[config.mk]
export PLATFORM = asap7
export DESIGN_NAME = spi_flash_cache
export DESIGN_NICKNAME = d
export VERILOG_FILES = /design/src/rtl/spi_flash_pkg.sv /design/src/rtl/spi_flash_cache_array.sv /design/src/rtl/spi_flash_cache.sv
export SDC_FILE = /design/constraint.sdc
export NUM_CORES = 1
export LEC_CHECK = 0
export ABC_AREA = 1
export CAP_MARGIN = 40
export CORE_ASPECT_RATIO = 0.6
export CORE_MARGIN = 2
export CORE_UTILIZATION = 60
export CORNER = BC
export DETAILED_ROUTE_END_ITERATION = 7
export DONT_BUFFER_PORTS = 1
export GPL_ROUTABILITY_DRIVEN = 0
export HOLD_SLACK_MARGIN = 12.0
export PLACE_DENSITY = 0.78
export SLEW_MARGIN = 20
export SYNTH_ARGS = -nofsm -noshare
export SYNTH_HDL_FRONTEND = slang
export SYNTH_HIERARCHICAL = 1
export SYNTH_MINIMUM_KEEP_SIZE = 0
export SYNTH_SLANG_ARGS = --single-unit
[constraint.sdc]
# times in ps, capacitances in fF
create_clock -name clk -period 440 [get_ports clk]
set_input_delay 66 -clock clk [delete_from_list [all_inputs] [get_ports clk]]
set_output_delay 66 -clock clk [all_outputs]
set_load 10 [all_outputs]
[src/rtl/spi_flash_pkg.sv]
// Shared constants and FSM encoding for the SPI flash word cache; prefetch states exist only
// when SPI_FLASH_CACHE_PREFETCH_EN is defined.
package spi_flash_pkg;

    localparam int ADDR_W = 24;
    localparam logic [7:0] FLASH_READ_OP = 8'h03;

    // Byte-offset width inside a word (OFF).
    function automatic int addr_off(input int word_byte_len);
        return $clog2(word_byte_len);
    endfunction

    typedef enum logic [3:0] {
        ST_IDLE    = 4'd0,
        ST_LOOKUP  = 4'd1,
        ST_REQ     = 4'd2,
        ST_ACK     = 4'd3,
        ST_WAIT    = 4'd4,
        ST_RESPOND = 4'd5
`ifdef SPI_FLASH_CACHE_PREFETCH_EN
        ,
        ST_PF_REQ  = 4'd6,
        ST_PF_ACK  = 4'd7,
        ST_PF_WAIT = 4'd8
`endif
    } state_t;

endpackage

[src/rtl/spi_flash_cache_array.sv]
// Tag/data/valid storage, one word per line: combinational read port, synchronous write port.
// Clear-all drops every valid bit on the edge; a same-edge write then sets its own valid bit.
module spi_flash_cache_array #(
    parameter int ENTRIES = 8,
    parameter int TAG_W   = 19,
    parameter int DW      = 32
) (
    input  logic                       clk,
    input  logic                       reset,
    input  logic                       clr,
    input  logic [$clog2(ENTRIES)-1:0] rd_idx,
    output logic                       rd_valid,
    output logic [TAG_W-1:0]           rd_tag,
    output logic [DW-1:0]              rd_data,
    input  logic                       wr_en,
    input  logic [$clog2(ENTRIES)-1:0] wr_idx,
    input  logic                       wr_valid,
    input  logic [TAG_W-1:0]           wr_tag,
    input  logic [DW-1:0]              wr_data
);
    logic [ENTRIES-1:0] valid;
    logic [TAG_W-1:0]   tag_mem  [ENTRIES];
    logic [DW-1:0]      data_mem [ENTRIES];

    assign rd_valid = valid[rd_idx];
    assign rd_tag   = tag_mem[rd_idx];
    assign rd_data  = data_mem[rd_idx];

    always_ff @(posedge clk or negedge reset) begin
        if (!reset) begin
            valid <= '0;
        end else begin
            if (clr) begin
                valid <= '0;
            end
            if (wr_en) begin
                valid[wr_idx] <= wr_valid;
            end
        end
    end

    always_ff @(posedge clk) begin
        if (wr_en) begin
            tag_mem[wr_idx]  <= wr_tag;
            data_mem[wr_idx] <= wr_data;
        end
    end

endmodule

[src/rtl/spi_flash_cache.sv]
// Direct-mapped read-only word cache in front of the SPI flash reader: hit answers 2 cycles after request,
// miss after 3 cycles plus the flash read; CPU holds cpu_valid until cpu_ready. Next-word prefetch via SPI_FLASH_CACHE_PREFETCH_EN.
module spi_flash_cache
    import spi_flash_pkg::*;
#(
    parameter int WORD_BYTE_LEN = 4,
    parameter int ENTRIES       = 8
) (
    input  logic                       clk,
    input  logic                       reset,
    input  logic                       cpu_valid,
    input  logic [ADDR_W-1:0]          cpu_addr,
    output logic                       cpu_ready,
    output logic [WORD_BYTE_LEN*8-1:0] cpu_rdata,
    input  logic                       invalidate,
    output logic [ADDR_W-1:0]          flash_address,
    output logic                       flash_valid,
    input  logic                       flash_ready,
    input  logic [WORD_BYTE_LEN*8-1:0] flash_data,
    output logic [15:0]                hit_count,
    output logic [15:0]                miss_count
);
    localparam int OFF   = addr_off(WORD_BYTE_LEN);
    localparam int IDX   = $clog2(ENTRIES);
    localparam int TAG_W = ADDR_W - OFF - IDX;
    localparam int DW    = WORD_BYTE_LEN * 8;

    state_t            state, state_d;
    logic [ADDR_W-1:0] addr_q;
    logic [IDX-1:0]    line_idx;
    logic [TAG_W-1:0]  line_tag, rd_tag;
    logic [DW-1:0]     rd_data;
    logic              rd_valid, hit, inv_seen, inv_seen_d;
    logic              load_addr, load_faddr, set_fv, clr_fv, load_hit, load_fill;
    logic              wr_en, hit_inc, miss_inc;
    logic              unused_low;
`ifdef SPI_FLASH_CACHE_PREFETCH_EN
    logic              pf_pending, step_addr;
`endif

    assign line_idx   = addr_q[OFF+IDX-1:OFF];
    assign line_tag   = addr_q[ADDR_W-1:OFF+IDX];
    assign hit        = rd_valid && (rd_tag == line_tag);
    assign unused_low = ^cpu_addr[OFF-1:0];

    // A fill whose window saw an invalidate still answers the CPU but must not become valid.
    spi_flash_cache_array #(.ENTRIES(ENTRIES), .TAG_W(TAG_W), .DW(DW)) u_array (
        .clk      (clk),
        .reset    (reset),
        .clr      (invalidate),
        .rd_idx   (line_idx),
        .rd_valid (rd_valid),
        .rd_tag   (rd_tag),
        .rd_data  (rd_data),
        .wr_en    (wr_en),
        .wr_idx   (line_idx),
        .wr_valid (!(inv_seen || invalidate)),
        .wr_tag   (line_tag),
        .wr_data  (flash_data)
    );

    always_comb begin
        state_d    = state;
        load_addr  = 1'b0;
        load_faddr = 1'b0;
        set_fv     = 1'b0;
        clr_fv     = 1'b0;
        load_hit   = 1'b0;
        load_fill  = 1'b0;
        wr_en      = 1'b0;
        hit_inc    = 1'b0;
        miss_inc   = 1'b0;
`ifdef SPI_FLASH_CACHE_PREFETCH_EN
        step_addr  = 1'b0;
`endif
        unique case (state)
            ST_IDLE: begin
                if (cpu_valid) begin
                    load_addr = 1'b1;
                    state_d   = ST_LOOKUP;
                end
`ifdef SPI_FLASH_CACHE_PREFETCH_EN
                else if (pf_pending && !hit) begin
                    load_faddr = 1'b1;
                    state_d    = ST_PF_REQ;
                end
`endif
            end
            ST_LOOKUP: begin
                if (hit) begin
                    load_hit = 1'b1;
                    hit_inc  = 1'b1;
                    state_d  = ST_RESPOND;
                end else begin
                    load_faddr = 1'b1;
                    miss_inc   = 1'b1;
                    state_d    = ST_REQ;
                end
            end
            ST_REQ: if (flash_ready) begin
                set_fv  = 1'b1;
                state_d = ST_ACK;
            end
            ST_ACK: if (!flash_ready) begin
                clr_fv  = 1'b1;
                state_d = ST_WAIT;
            end
            ST_WAIT: if (flash_ready) begin
                wr_en     = 1'b1;
                load_fill = 1'b1;
                state_d   = ST_RESPOND;
            end
            ST_RESPOND: begin
                state_d = ST_IDLE;
`ifdef SPI_FLASH_CACHE_PREFETCH_EN
                step_addr = pf_pending;
`endif
            end
`ifdef SPI_FLASH_CACHE_PREFETCH_EN
            ST_PF_REQ: if (flash_ready) begin
                set_fv  = 1'b1;
                state_d = ST_PF_ACK;
            end
            ST_PF_ACK: if (!flash_ready) begin
                clr_fv  = 1'b1;
                state_d = ST_PF_WAIT;
            end
            ST_PF_WAIT: if (flash_ready) begin
                wr_en = 1'b1;
                if (cpu_valid) begin
                    load_addr = 1'b1;
                    state_d   = ST_LOOKUP;
                end else begin
                    state_d = ST_IDLE;
                end
            end
`endif
            default: state_d = ST_IDLE;
        endcase
        inv_seen_d = (state == ST_IDLE || state_d == ST_LOOKUP) ? 1'b0 : (inv_seen || invalidate);
    end

    always_ff @(posedge clk or negedge reset) begin
        if (!reset) begin
            state         <= ST_IDLE;
            addr_q        <= '0;
            inv_seen      <= 1'b0;
            cpu_ready     <= 1'b0;
            cpu_rdata     <= '0;
            flash_address <= '0;
            flash_valid   <= 1'b0;
            hit_count     <= '0;
            miss_count    <= '0;
        end else begin
            state     <= state_d;
            inv_seen  <= inv_seen_d;
            cpu_ready <= (state_d == ST_RESPOND);
            if (load_addr) begin
                addr_q <= {cpu_addr[ADDR_W-1:OFF], {OFF{1'b0}}};
            end
`ifdef SPI_FLASH_CACHE_PREFETCH_EN
            else if (step_addr) begin
                addr_q <= addr_q + ADDR_W'(WORD_BYTE_LEN);
            end
`endif
            if (load_faddr) begin
                flash_address <= addr_q;
            end
            if (set_fv) begin
                flash_valid <= 1'b1;
            end else if (clr_fv) begin
                flash_valid <= 1'b0;
            end
            if (load_hit) begin
                cpu_rdata <= rd_data;
            end else if (load_fill) begin
                cpu_rdata <= flash_data;
            end
            if (hit_inc && hit_count != 16'hFFFF) begin
                hit_count <= hit_count + 16'd1;
            end
            if (miss_inc && miss_count != 16'hFFFF) begin
                miss_count <= miss_count + 16'd1;
            end
        end
    end

`ifdef SPI_FLASH_CACHE_PREFETCH_EN
    // Armed by a completed miss; the single IDLE cycle after RESPOND decides whether to prefetch.
    always_ff @(posedge clk or negedge reset) begin
        if (!reset) begin
            pf_pending <= 1'b0;
        end else if (state == ST_WAIT && flash_ready) begin
            pf_pending <= 1'b1;
        end else if (state == ST_IDLE) begin
            pf_pending <= 1'b0;
        end
    end
`endif

endmodule

After elaboration in Yosys (flattened, before gate mapping)
Memories as Yosys holds them, arrays and structs flattened. A register that Yosys moved wholly into a read port is not among the register bits.
Index checks and enable logic that the tools add are counted.
- eq/ne operators: 9
- muxes and demuxes: 29
- magnitude comparators: 2
- $add $sub $neg: 2
- reduce and logical (&&, ||, !) cells: 11
- operators by type and width (kind ; number):
    16-bit by 1-bit adder with 16-bit output (second input constant) ; 2
    16-bit inequality test (second input constant) ; 2
    4-bit case mux with 5 select lines ; 1
    19-bit equality test ; 1
    1-bit 2-to-1 mux ; 18
    4-bit 2-to-1 mux ; 4
    8-bit 2-to-1 mux ; 2
    8-bit bitwise mux ; 1
    4-bit by 1-bit equality test with 1-bit output (second input constant) ; 2
    4-bit by 2-bit equality test with 1-bit output (second input constant) ; 2
    4-bit by 3-bit equality test with 1-bit output (second input constant) ; 2
    1-bit logical AND ; 4
    4-bit zero test ; 1
    3-bit by 4-bit less-than comparator with 1-bit output (second input constant) ; 1
    2-bit nonzero test ; 2
    1-bit binary-select mux with 3-bit select ; 1
    1-bit demux with 3-bit select ; 1
    3-bit by 1-bit >= comparator with 1-bit output (second input constant) ; 1
    3-bit 2-to-1 mux ; 1
    1-bit zero test ; 2
    1-bit logical OR ; 2
- output and inout port bits: 90
- bits of input ports: 61
- memories: 2
- flip-flop bits (word level): 91
- word-level logic and storage cells: 64
- bits in writable memories: 408
- memories (name ; depth ; width ; read ports ; clocked after Yosys merged registers in ; write ports ; RTL line ; RTL):
    u_array.data_mem ; 8 ; 32 ; 1 ; 1 ; 1 ; spi_flash_cache_array.sv:23 ; logic [DW-1:0] data_mem [ENTRIES];
    u_array.tag_mem ; 8 ; 19 ; 1 ; 0 ; 1 ; spi_flash_cache_array.sv:22 ; logic [TAG_W-1:0] tag_mem [ENTRIES];

Depth between registers and ports, before layout
Gate-level depths: netlist of run 1.
- word-level depth: 8
- depth in mapped cells: 20
- gate-level depth less buffers: 16

By module
The synthesis of run 1 kept the hierarchy.
- modules (own cells, without submodules) (module ; sequential area each (µm²) ; cells an instance ; area an instance (µm²) ; times used):
    spi_flash_cache_array ; 122.005 ; 2537 ; 305.174 ; 1
    spi_flash_cache ; 43.215 ; 821 ; 108.256 ; 1

Worst setup path before layout of run 1
OpenSTA, ideal clock, no wires.
- path type: flip-flop to flip-flop
- from: register addr_q[3]
- to: register hit_count[8]
- cell stages (with the launch flop): 18
- buffers on the path: 5
- library setup time: 15.1 ps
- setup slack: 95.2 ps
- data arrival time: 329.7 ps
- data required time: 424.9 ps
- period minus slack after synthesis: 344.8 ps
- cells stage by stage: DFFASRHQNx1 > INVx1 > BUFx3 > BUFx3 > BUFx2 > OR2x2 > AOI21x1 > OAI21x1 > NAND2x1 > BUFx2 > XNOR2x2 > NOR2x1 > NAND3x1 > NOR2x1 > NAND3x1 > BUFx3 > OAI21x1 > OAI21x1
- longest elaborated chain between the ends: 6
- elaborated cells between the ends (all ways): 8
- those cells by class: eq/ne (1); mux (4); reduce/logical (2); memory (1)
- RTL lines (element ; RTL line ; RTL):
    from (decl) ; spi_flash_cache.sv:29 ; logic [ADDR_W-1:0] addr_q;
    from (signal assigned) ; spi_flash_cache.sv:159 ; addr_q <= {cpu_addr[ADDR_W-1:OFF], {OFF{1'b0}}};
    memory 8 x 19 bit ; n/a ;
    net rd_tag[14] ; spi_flash_cache.sv:31 ; logic [TAG_W-1:0] line_tag, rd_tag;
    19-bit equality test ; spi_flash_cache.sv:43 ; assign hit = rd_valid && (rd_tag == line_tag);
    1-bit logical AND ; spi_flash_cache.sv:43 ;
    1-bit 2-to-1 mux ; spi_flash_cache.sv:90 ; if (hit) begin
    1-bit 2-to-1 mux ; spi_flash_cache.sv:76 ; unique case (state)
    1-bit logical AND ; spi_flash_cache.sv:179 ; if (hit_inc && hit_count != 16'hFFFF) begin
    to (signal assigned) ; spi_flash_cache.sv:180 ; hit_count <= hit_count + 16'd1;
    to (decl) ; spi_flash_cache.sv:20 ; output logic [15:0] hit_count,
The timed path passes the listed nets, and every way through them passes these cells. The select of a mux whose other input is x is not followed.
A chain may end at the register's enable or synchronous reset.

Final worst setup path of run 1
- from: register addr_q[3]
- to: register miss_count[1]
- longest elaborated chain between the ends: 6
- elaborated cells between the ends (all ways): 8
- those cells by class: eq/ne (1); mux (4); reduce/logical (2); memory (1)
- RTL lines (element ; RTL line ; RTL):
    1-bit binary-select mux with 3-bit select ; spi_flash_cache_array.sv:25 ; assign rd_valid = valid[rd_idx];
    1-bit 2-to-1 mux (not written as such) ; spi_flash_cache_array.sv:25 ;
    net rd_valid ; spi_flash_cache.sv:33 ; logic rd_valid, hit, inv_seen, inv_seen_d;
    1-bit logical AND ; spi_flash_cache.sv:43 ;
    1-bit 2-to-1 mux ; spi_flash_cache.sv:90 ;
    1-bit 2-to-1 mux ; spi_flash_cache.sv:76 ;
    1-bit logical AND ; spi_flash_cache.sv:182 ; if (miss_inc && miss_count != 16'hFFFF) begin
    to (signal assigned) ; spi_flash_cache.sv:183 ; miss_count <= miss_count + 16'd1;
    to (decl) ; spi_flash_cache.sv:21 ; output logic [15:0] miss_count
The timed path passes the listed nets, and every way through them passes these cells. The select of a mux whose other input is x is not followed.

==> metrics.cfg, run 1 <==
[status]
outcome=complete, no violations

[cells_and_area]
nFillCells=3358
final_util_pct=64.5
final_nets=3574
syn_to_final_growth_pct=5.41
antenna_cells=0
post_route_cells_drive_above_1_share_pct=19.5
stdcell_count=3716

[global_route]
overflow=0
use_m2_pct=27.1
m4_usage_pct=2.18
grt.total_usage_pct=10.8
gr-max-usage-layer=M2
grt_max_degree=120
grt_use_m3_pct=21.8
grt_pass1_wl_mm=13.3
grt_pass1_vias=25400

[drt]
wl_mm=8.57
vias=27800
wl_per_cell_um=2.31
drc=0
dr.pass1.iters=4
ant_nets=0
viasPerCell=7.47
drt_iter0_drc=442

[worst_setup_path]
start_kind=flop
r2r_end=miss_count[1]
cp-endpoint=miss_count[1]
cp-end-kind=flop
required_ps=501
reg2reg_slack_ps=45
setup.worst_path.start=addr_q[3]
criticalPathCategory=flop to flop
r2r_cells=15
rr_startpoint=addr_q[3]
critical_path.max_fanout=22
arrival_ps=456

[synthesis]
synthTopCellsByArea=DFFHQNx1 (29%), DFFASRHQNx1 (11%), NOR2x1 (9.0%)
synth_area_leader_cell=DFFHQNx1
synth.yosys.seq_area_share_pct=40.0
ys_ff_latch=530
yosysMostFrequentCell=INVx1
synthFlopType=DFFHQNx1
synth_area_um2=413
syn_area_per_cell_um2=0.123
synth.top_cell.area_share_pct=28.8
async_flop_share_pct=23.0
yosys_warnings=33
ys_top_cells_by_count=INVx1 (473), NOR2x1 (426), NAND2x1 (421)
synth.distinct_cells=37
syn_inst=3358

[sta]
period_needed_ps=395
fin_ws_ps=45.5
finClkSkew_ps=11.2
relSlewSlack_pct=9.65
fin_crit_sh_pct=89.7
worst_slew_pin_slew_ps=289
hold_viol_final=0
maxSlewViolCount=0
setup_viol=0
rsz0062_at_grt=false
fin_tns_setup_ps=0
fmax_mhz=2530

[power]
p_leak_nw=269
finalPower_mw=8.54
ir_worst_vdd_mv=5.98
powerDensity_nw_per_um2=19600

[place]
io_buffers=0
place_inst=3512
pre_cts_slack_ps=56.2
hpwl_mm=5.51

[die]
die_h_um=24.3
die_area_um2=922
fp-row-count=74
die_w_um=37.9
io_pins=151
coreArea_um2=675
initial_core_util_pct=61.2

[clock_network]
max-clock-path-buffers=3
cts_sinks=530
tritoncts=done
cts_setup_buffers=0
clock_latency_ps=77
root_buffer=BUFx8
clkTransAtPathRegs_ps=21
ctsHoldBuffers=152
htreeDepth=1
cts_buffers=25

[hold_path]
hold_path.class=input pin to flop

[run]
max_cap_viol_count=0

[area by class of cell]
cell class                      instances  area (µm²)  area share, %
Tie cell                              124        5.42           1.24
Multi-Input combinational cell       2120         207           47.6
Sequential cell                       530         165           37.9
Inverter                              487        21.6           4.96
Clock inverter                          8       0.554          0.127
Clock buffer                           36        9.91           2.28
Tap cell                              186        5.42           1.24
Timing Repair Buffer                  225        20.3           4.65
[power by group]
group          leakage (nW)  switching, mW  internal (mW)  total (mW)
clock network          10.2          0.630          0.644        1.27
registers              74.6          0.292           2.72        3.01
logic                   184           2.67           1.58        4.25
total                   269           3.59           4.95        8.54
[critical path, cell delays in order (launching register included)]
cell	delay, ps
DFFASRHQNx1	51
INVx3	25
INVx2	55
BUFx3	39
NAND2x1	11
AOI21x1	11
OAI21x1	9
NAND2x1	20
OAI21x1	16
INVx1	10
NAND2x1	8
NOR2x1	9
NAND3x1	12
OAI21x1	51
OAI21x1	19
OAI21x1	9
[how the worst min path moves through the flow]
stage | from | endpoint | slack, ps | cells past startpoint
6_report | cpu_valid | addr_q[22] | 13 | 3
5_1_grt | cpu_valid | addr_q[22] | 12 | 3
4_1_cts | flash_data[3] | u_array/data_mem[2][3] | 12 | 2
3_5_place_dp | u_array/data_mem[5][0] | u_array/data_mem[5][0] | 44 | 2
3_3_place_gp | u_array/data_mem[2][21] | u_array/data_mem[2][21] | 44 | 2
2_1_floorplan | u_array/data_mem[5][31] | u_array/data_mem[5][31] | 44 | 2
[logic make-up (layout without fill, tap and decap cells)]
group	count (synthesis)	after routing	synth area share, %
AND/OR/NAND/NOR	1131	1131	24.7
AO/OA/AOI/OAI	953	953	24.1
buffers and inverters	705	756	9.87
flip-flops	530	530	40.0
XOR/XNOR	36	36	1.40
other	3	124	0.0317
[layer usage]
metal  routed length, µm  vias to the layer above  share of wire, %
M7                     0                        -                 0
M6                     0                        0                 0
M5                   239                        0               2.8
M4                   934                      193                11
M3                  4000                     1771                47
M2                  3400                    15200                40
M1                     -                    10600                 -
[through the flow]
step | cell area, µm² | hold WS (ps)
4_1_cts | 435 | 12.0
2_1_floorplan | 419 | 43.5
3_5_place_dp | 413 | 44.4
6_report | 436 | 12.7
3_3_place_gp | 412 | 44.4
5_1_grt | 436 | 12.3
[flip-flops by register name (all words and copies together) (netlist names)]
register and count:
flash_valid 1, addr_q 22, cpu_rdata 32, u_array/valid 8, state 3, u_array/data_mem 256, cpu_ready 1, miss_count 16
inv_seen 1, hit_count 16, flash_address 22, u_array/tag_mem 152
[layout by cell type, fill, tap and decap left out, types with 3 or more instances in the layout]
cell type	count
BUFx3	38
NAND2x2	14
AOI22x1	6
AND2x2	115
OA21x2	176
BUFx16f	28
XOR2x2	30
BUFx4f	3
DFFASRHQNx1	122
BUFx24	3
NAND2x1	420
INVx1	472
DFFHQNx1	408
INVx2	14
OAI21x1	275
TIEHIx1	122
BUFx8	5
INVx3	6
BUFx6f	24
OR2x2	52
BUFx2	158
AO21x1	321
XNOR2x2	6
NAND3x1	13
NOR2x1	426
AND3x1	67
AOI21x1	170
OAI22x1	4
NOR3x1	5
NOR2x2	10
(Power assumes the default switching activity.)
==> run 2: changes to the inputs <==
- PLACE_DENSITY: 0.78 -> 0.9
==> run 2 against run 1 <==
  * The run now ends with slew limit unresolved
  * Total power is 0.63% lower
  * Sequential share of layout area rose by 0.058 points
  * Register-to-register slack got worse by 18 ps
  * Clock power decreased by 3%
  * First-iteration DRC count up 57%
  * Via count is 0.16% lower
  * Largest cell class unchanged
  * Clock skew shrank 1.5 ps
  * Design area down 0.15%
  * Maximum frequency down 4.3%
  * Clock-buffer cell count decreased by 2
  * Sequential cell count unchanged
  * Global-route usage fell by 0.29 points
==> metrics.cfg, run 2 (synthesis gave the netlist of run 1 again) <==
[status]
outcome=finished, violations left
violations=slew limit

[cells_and_area]
largest-register=u_array/data_mem
stdcell_count=3719
largest_register_ffs=256
antenna_cells=0
final_common_cell=INVx1
final_util_pct=64.4
post_route_cells_drive_above_1_share_pct=19.7
syn_to_final_growth_pct=5.25
final_nets=3576
reg_top3=u_array/data_mem x256, u_array/tag_mem x152, cpu_rdata x32
final_cell_mix=INVx1 (471), NOR2x1 (426), NAND2x1 (420)

[drt]
dr.pass1.iters=6
wl_per_cell_um=2.23
ant_nets=0
drt_iter0_drc=694
vias=27700
viasPerCell=7.46
wl_mm=8.29
drc=0

[sta]
finClkSkew_ps=9.70
worst_slew_pin_slew_ps=337
relSlewSlack_pct=-5.35
setup_viol=0
hold_viol_final=0
maxSlewViolCount=36
fin_crit_sh_pct=93.7
fin_tns_setup_ps=0
fmax_mhz=2420
rsz0062_at_grt=false
period_needed_ps=412

[die]
initial_core_util_pct=61.2
coreArea_um2=675
io_pins=151
die_area_um2=922
fp-row-count=74
die_h_um=24.3
die_w_um=37.9

[worst_setup_path]
cp_cell_sequence=INVx1 -> INVx6 -> BUFx6f -> OAI21x1 -> NOR2x1 -> OAI21x1 -> NAND2x1 -> AOI22x1 -> NAND2x1 -> NOR2x1 -> NAND2x2 -> INVx2 -> AND3x1 -> BUFx3 -> AOI21x1
arrival_ps=469
slowest_delay_ps=46
cp_slowest_cell=AND3x1
required_ps=497
critical_path.max_fanout=29
cp-end-kind=flop
criticalPathCategory=flop to flop
start_kind=flop

[clock_network]
max-clock-path-buffers=3
tritoncts=done
cts_buffers=25
cts_sinks=530
htreeDepth=1
clkTransAtPathRegs_ps=16
ctsHoldBuffers=155
cts_setup_buffers=0
root_buffer=BUFx8
clock_latency_ps=77

[hold_path]
hold_path.class=input pin to flop

[place]
place_inst=3518
io_buffers=0
hpwl_mm=5.55

[power]
finalPower_mw=8.49
ir_worst_vdd_mv=7.75
p_leak_nw=269
powerDensity_nw_per_um2=19500

[run]
max_cap_viol_count=0

[global_route]
overflow=0
grt_pass1_vias=24500
grt_max_degree=122
grt_pass1_wl_mm=12.9
grt.total_usage_pct=10.6

[run 2: path summary, 6_finish.rpt]
check | startpoint | to | slack [ps] | cells after the start
worst max-delay path | addr_q[2] | cpu_rdata[19] | 28 | 15
worst min-delay path | cpu_valid | addr_q[2] | 16 | 3
worst max register to register | addr_q[2] | cpu_rdata[19] | 28 | 15
worst min register to register | u_array/data_mem[2][24] | u_array/data_mem[2][24] | 45 | 2
max in group asynchronous | reset | addr_q[7] | 311 | 3
min in group asynchronous | reset | flash_address[21] | 25 | 3
[run 2: routing by layer]
metal	up-vias	share of wire (%)	GRT usage, %	routed length [µm]
M4	175	13	2.24	1090
M1	10600	-	-	-
M2	15000	39	27.6	3230
M7	-	0	0	0
M6	0	0	0	0
M3	1884	45	20.3	3770
M5	0	2.4	1.28	201
[run 2: layout make-up]
type                       count  area, µm²
fill                        3134        240
timing repair buffer         227       20.0
multi-input combinational   2120        207
sequential                   530        165
tie                          124       5.42
inverter                     487       21.6
clock inverter                11      0.816
clock buffer                  34       9.23
tap                          186       5.42
[run 2: worst max-delay path: cells and delay by family (launching register included)]
kind                   cells  cell delay [ps]
DFF                        1               46
buffers and inverters      5              143
and+or+nand+nor            6              132
AOI/OAI and AO/OA          4               47
[run 2: per-stage QoR]
stage | hold slack [ps] | setup WS (ps) | cell area, µm²
after global routing | 13.0 | 20.5 | 435
final | 16.3 | 27.6 | 435
after CTS | 12.4 | 40.6 | 435
after detailed placement | 44.4 | 46.2 | 414
after global placement | 44.1 | 54.9 | 413
after floorplan | 43.5 | 95.2 | 419
[run 2: power breakdown]
group,internal (mW),leakage (nW),total [mW],switching [mW]
Sequential,2.72,74.6,3.01,0.289
Clock,0.604,9.71,1.23,0.629
Combinational,1.57,185,4.24,2.67
==> run 3: changes to the inputs <==
- clock period: 440 -> 490 ps (I/O delays scaled with it)
==> run 3 against run 2 <==
  * The run now ends clean
  * Cell count fell by 2.1%
  * Sequential power fell by 10%
  * Design area fell by 1.2%
  * Worst hold slack got worse by 5.3 ps
  * Clock-buffer cell count rose by 4
  * First-iteration DRC count fell by 5.2%
  * Critical path depth did not move
  * Non-clock buffer count fell by 77
  * Critical endpoint is now cpu_rdata[2]
  * Largest cell class unchanged
  * Largest power group unchanged
==> metrics.cfg, run 3 (synthesis gave the netlist of run 1 again) <==
[drt]
drc=0
dr.pass1.iters=4
wl_m2_mm=3.19
drt_iter0_drc=658
m3_wirelength_mm=3.64
wl_mm=8.11
vias=27300
wl_per_cell_um=2.23
ant_nets=0
wl_m4_mm=1.05
viasPerCell=7.49

[global_route]
overflow=0
grt.total_usage_pct=10.3
grt_pass1_vias=23800
grt_max_degree=123
grt_pass1_wl_mm=12.6

[sta]
holdWs_ps=11.0
period_needed_ps=451
rsz0062_at_grt=false
fin_tns_setup_ps=0
relSlewSlack_pct=13.1
maxSlewViolCount=0
hold_viol_final=0
finClkSkew_ps=10.6
fmax_mhz=2220
fin_ws_ps=39.0
setup_viol=0
worst_slew_pin_slew_ps=278
fin_crit_sh_pct=92.0

[cells_and_area]
multi_input_area_um2=207
post_route_cells_drive_above_1_share_pct=17.9
antenna_cells=0
final_common_cell=INVx1
reg_top3=u_array/data_mem x256, u_array/tag_mem x152, cpu_rdata x32
stdcell_count=3642
largest-register=u_array/data_mem
syn_to_final_growth_pct=3.94
final_nets=3499
largest_register_ffs=256
final_cell_mix=INVx1 (470), NOR2x1 (426), NAND2x1 (420)
final_util_pct=63.6
nFillCells=3247
seqCellArea_um2=165
final_cell_area_um2=430

[die]
die_h_um=24.3
die_w_um=37.9
io_pins=151
coreArea_um2=675
initial_core_util_pct=61.2
die_area_um2=922
fp-row-count=74

[place]
hpwl_mm=5.35
placed_cell_area_um2=411
pre_cts_slack_ps=67.3
place_inst=3495
io_buffers=0

[clock_network]
root_buffer=BUFx8
htreeDepth=1
tritoncts=done
max-clock-path-buffers=3
cts_sinks=530
cts_buffers=25
clock_latency_ps=78
clkTransAtPathRegs_ps=16

[status]
outcome=complete, no violations

[power]
p_leak_nw=263
powerDensity_nw_per_um2=17700
ir_worst_vdd_mv=6.56
finalPower_mw=7.60

[worst_setup_path]
start_kind=flop
r2r_end=cpu_rdata[2]
criticalPathCategory=flop to flop
rr_startpoint=addr_q[3]
required_ps=546
cp_common_cell=NAND2x1
reg2reg_slack_ps=39
cp-endpoint=cpu_rdata[2]
r2r_cells=15
cp_slowest_cell=DFFASRHQNx1
arrival_ps=507
slowest_delay_ps=51
setup.worst_path.start=addr_q[3]
cp-end-kind=flop
critical_path.max_fanout=32
cp_cell_sequence=INVx3 -> INVx2 -> BUFx6f -> NAND2x1 -> AOI21x1 -> OAI21x1 -> NAND2x1 -> NAND2x1 -> OAI21x1 -> NOR2x1 -> NAND2x1 -> NOR3x1 -> AND3x1 -> BUFx3 -> AOI21x1

[run]
max_cap_viol_count=0

[hold_path]
hold_path.class=input pin to async pin

==> run 3: how the worst min path moves through the flow <==
stage / startpoint / to
floorplan: u_array/data_mem[5][31] / u_array/data_mem[5][31]
global placement: u_array/data_mem[5][23] / u_array/data_mem[5][23]
detailed placement: u_array/data_mem[5][19] / u_array/data_mem[5][19]
CTS: flash_data[14] / u_array/data_mem[2][14]
global route: flash_data[21] / u_array/data_mem[2][21]
finish: reset / hit_count[4]
==> run 3: repair_timing <==
item                                    4_1_cts  5_1_grt
endpoints found under the setup margin        0        0
setup buffers                                 0        0
hold buffers                                 98        3
endpoints found under the hold margin       249        5
==> run 3: critical path: cells and delay by family, from the launching register on <==
family / cells / cell delay, ps
AND/OR/NAND/NOR: 7 / 136
flip-flops: 1 / 51
AO/OA/AOI/OAI: 4 / 45
buffers and inverters: 4 / 143
==> run 3: report_power, final <==
part | switching [mW] | total (mW) | internal (mW)
logic | 2.37 | 3.74 | 1.37
clock network | 0.566 | 1.15 | 0.584
registers | 0.260 | 2.71 | 2.45
==> run 3: cell type report <==
| class | instances | share of cell area [%] |
|---|---|---|
| Tap cell | 186 | 1.26 |
| Multi-Input combinational cell | 2120 | 48.3 |
| Tie cell | 124 | 1.26 |
| Sequential cell | 530 | 38.4 |
| Inverter | 487 | 5.03 |
| Timing Repair Buffer | 150 | 3.22 |
| Clock buffer | 38 | 2.33 |
| Clock inverter | 7 | 0.183 |
==> run 3: metal layers <==
metal	vias to the layer above	part of all wire, %	global-route usage, %
M3	1858	45	19.4
M5	4	2.7	1.38
M2	14800	39	26.8
M7	-	0	0
M6	0	0.025	0
M4	178	13	2.46
M1	10500	-	-
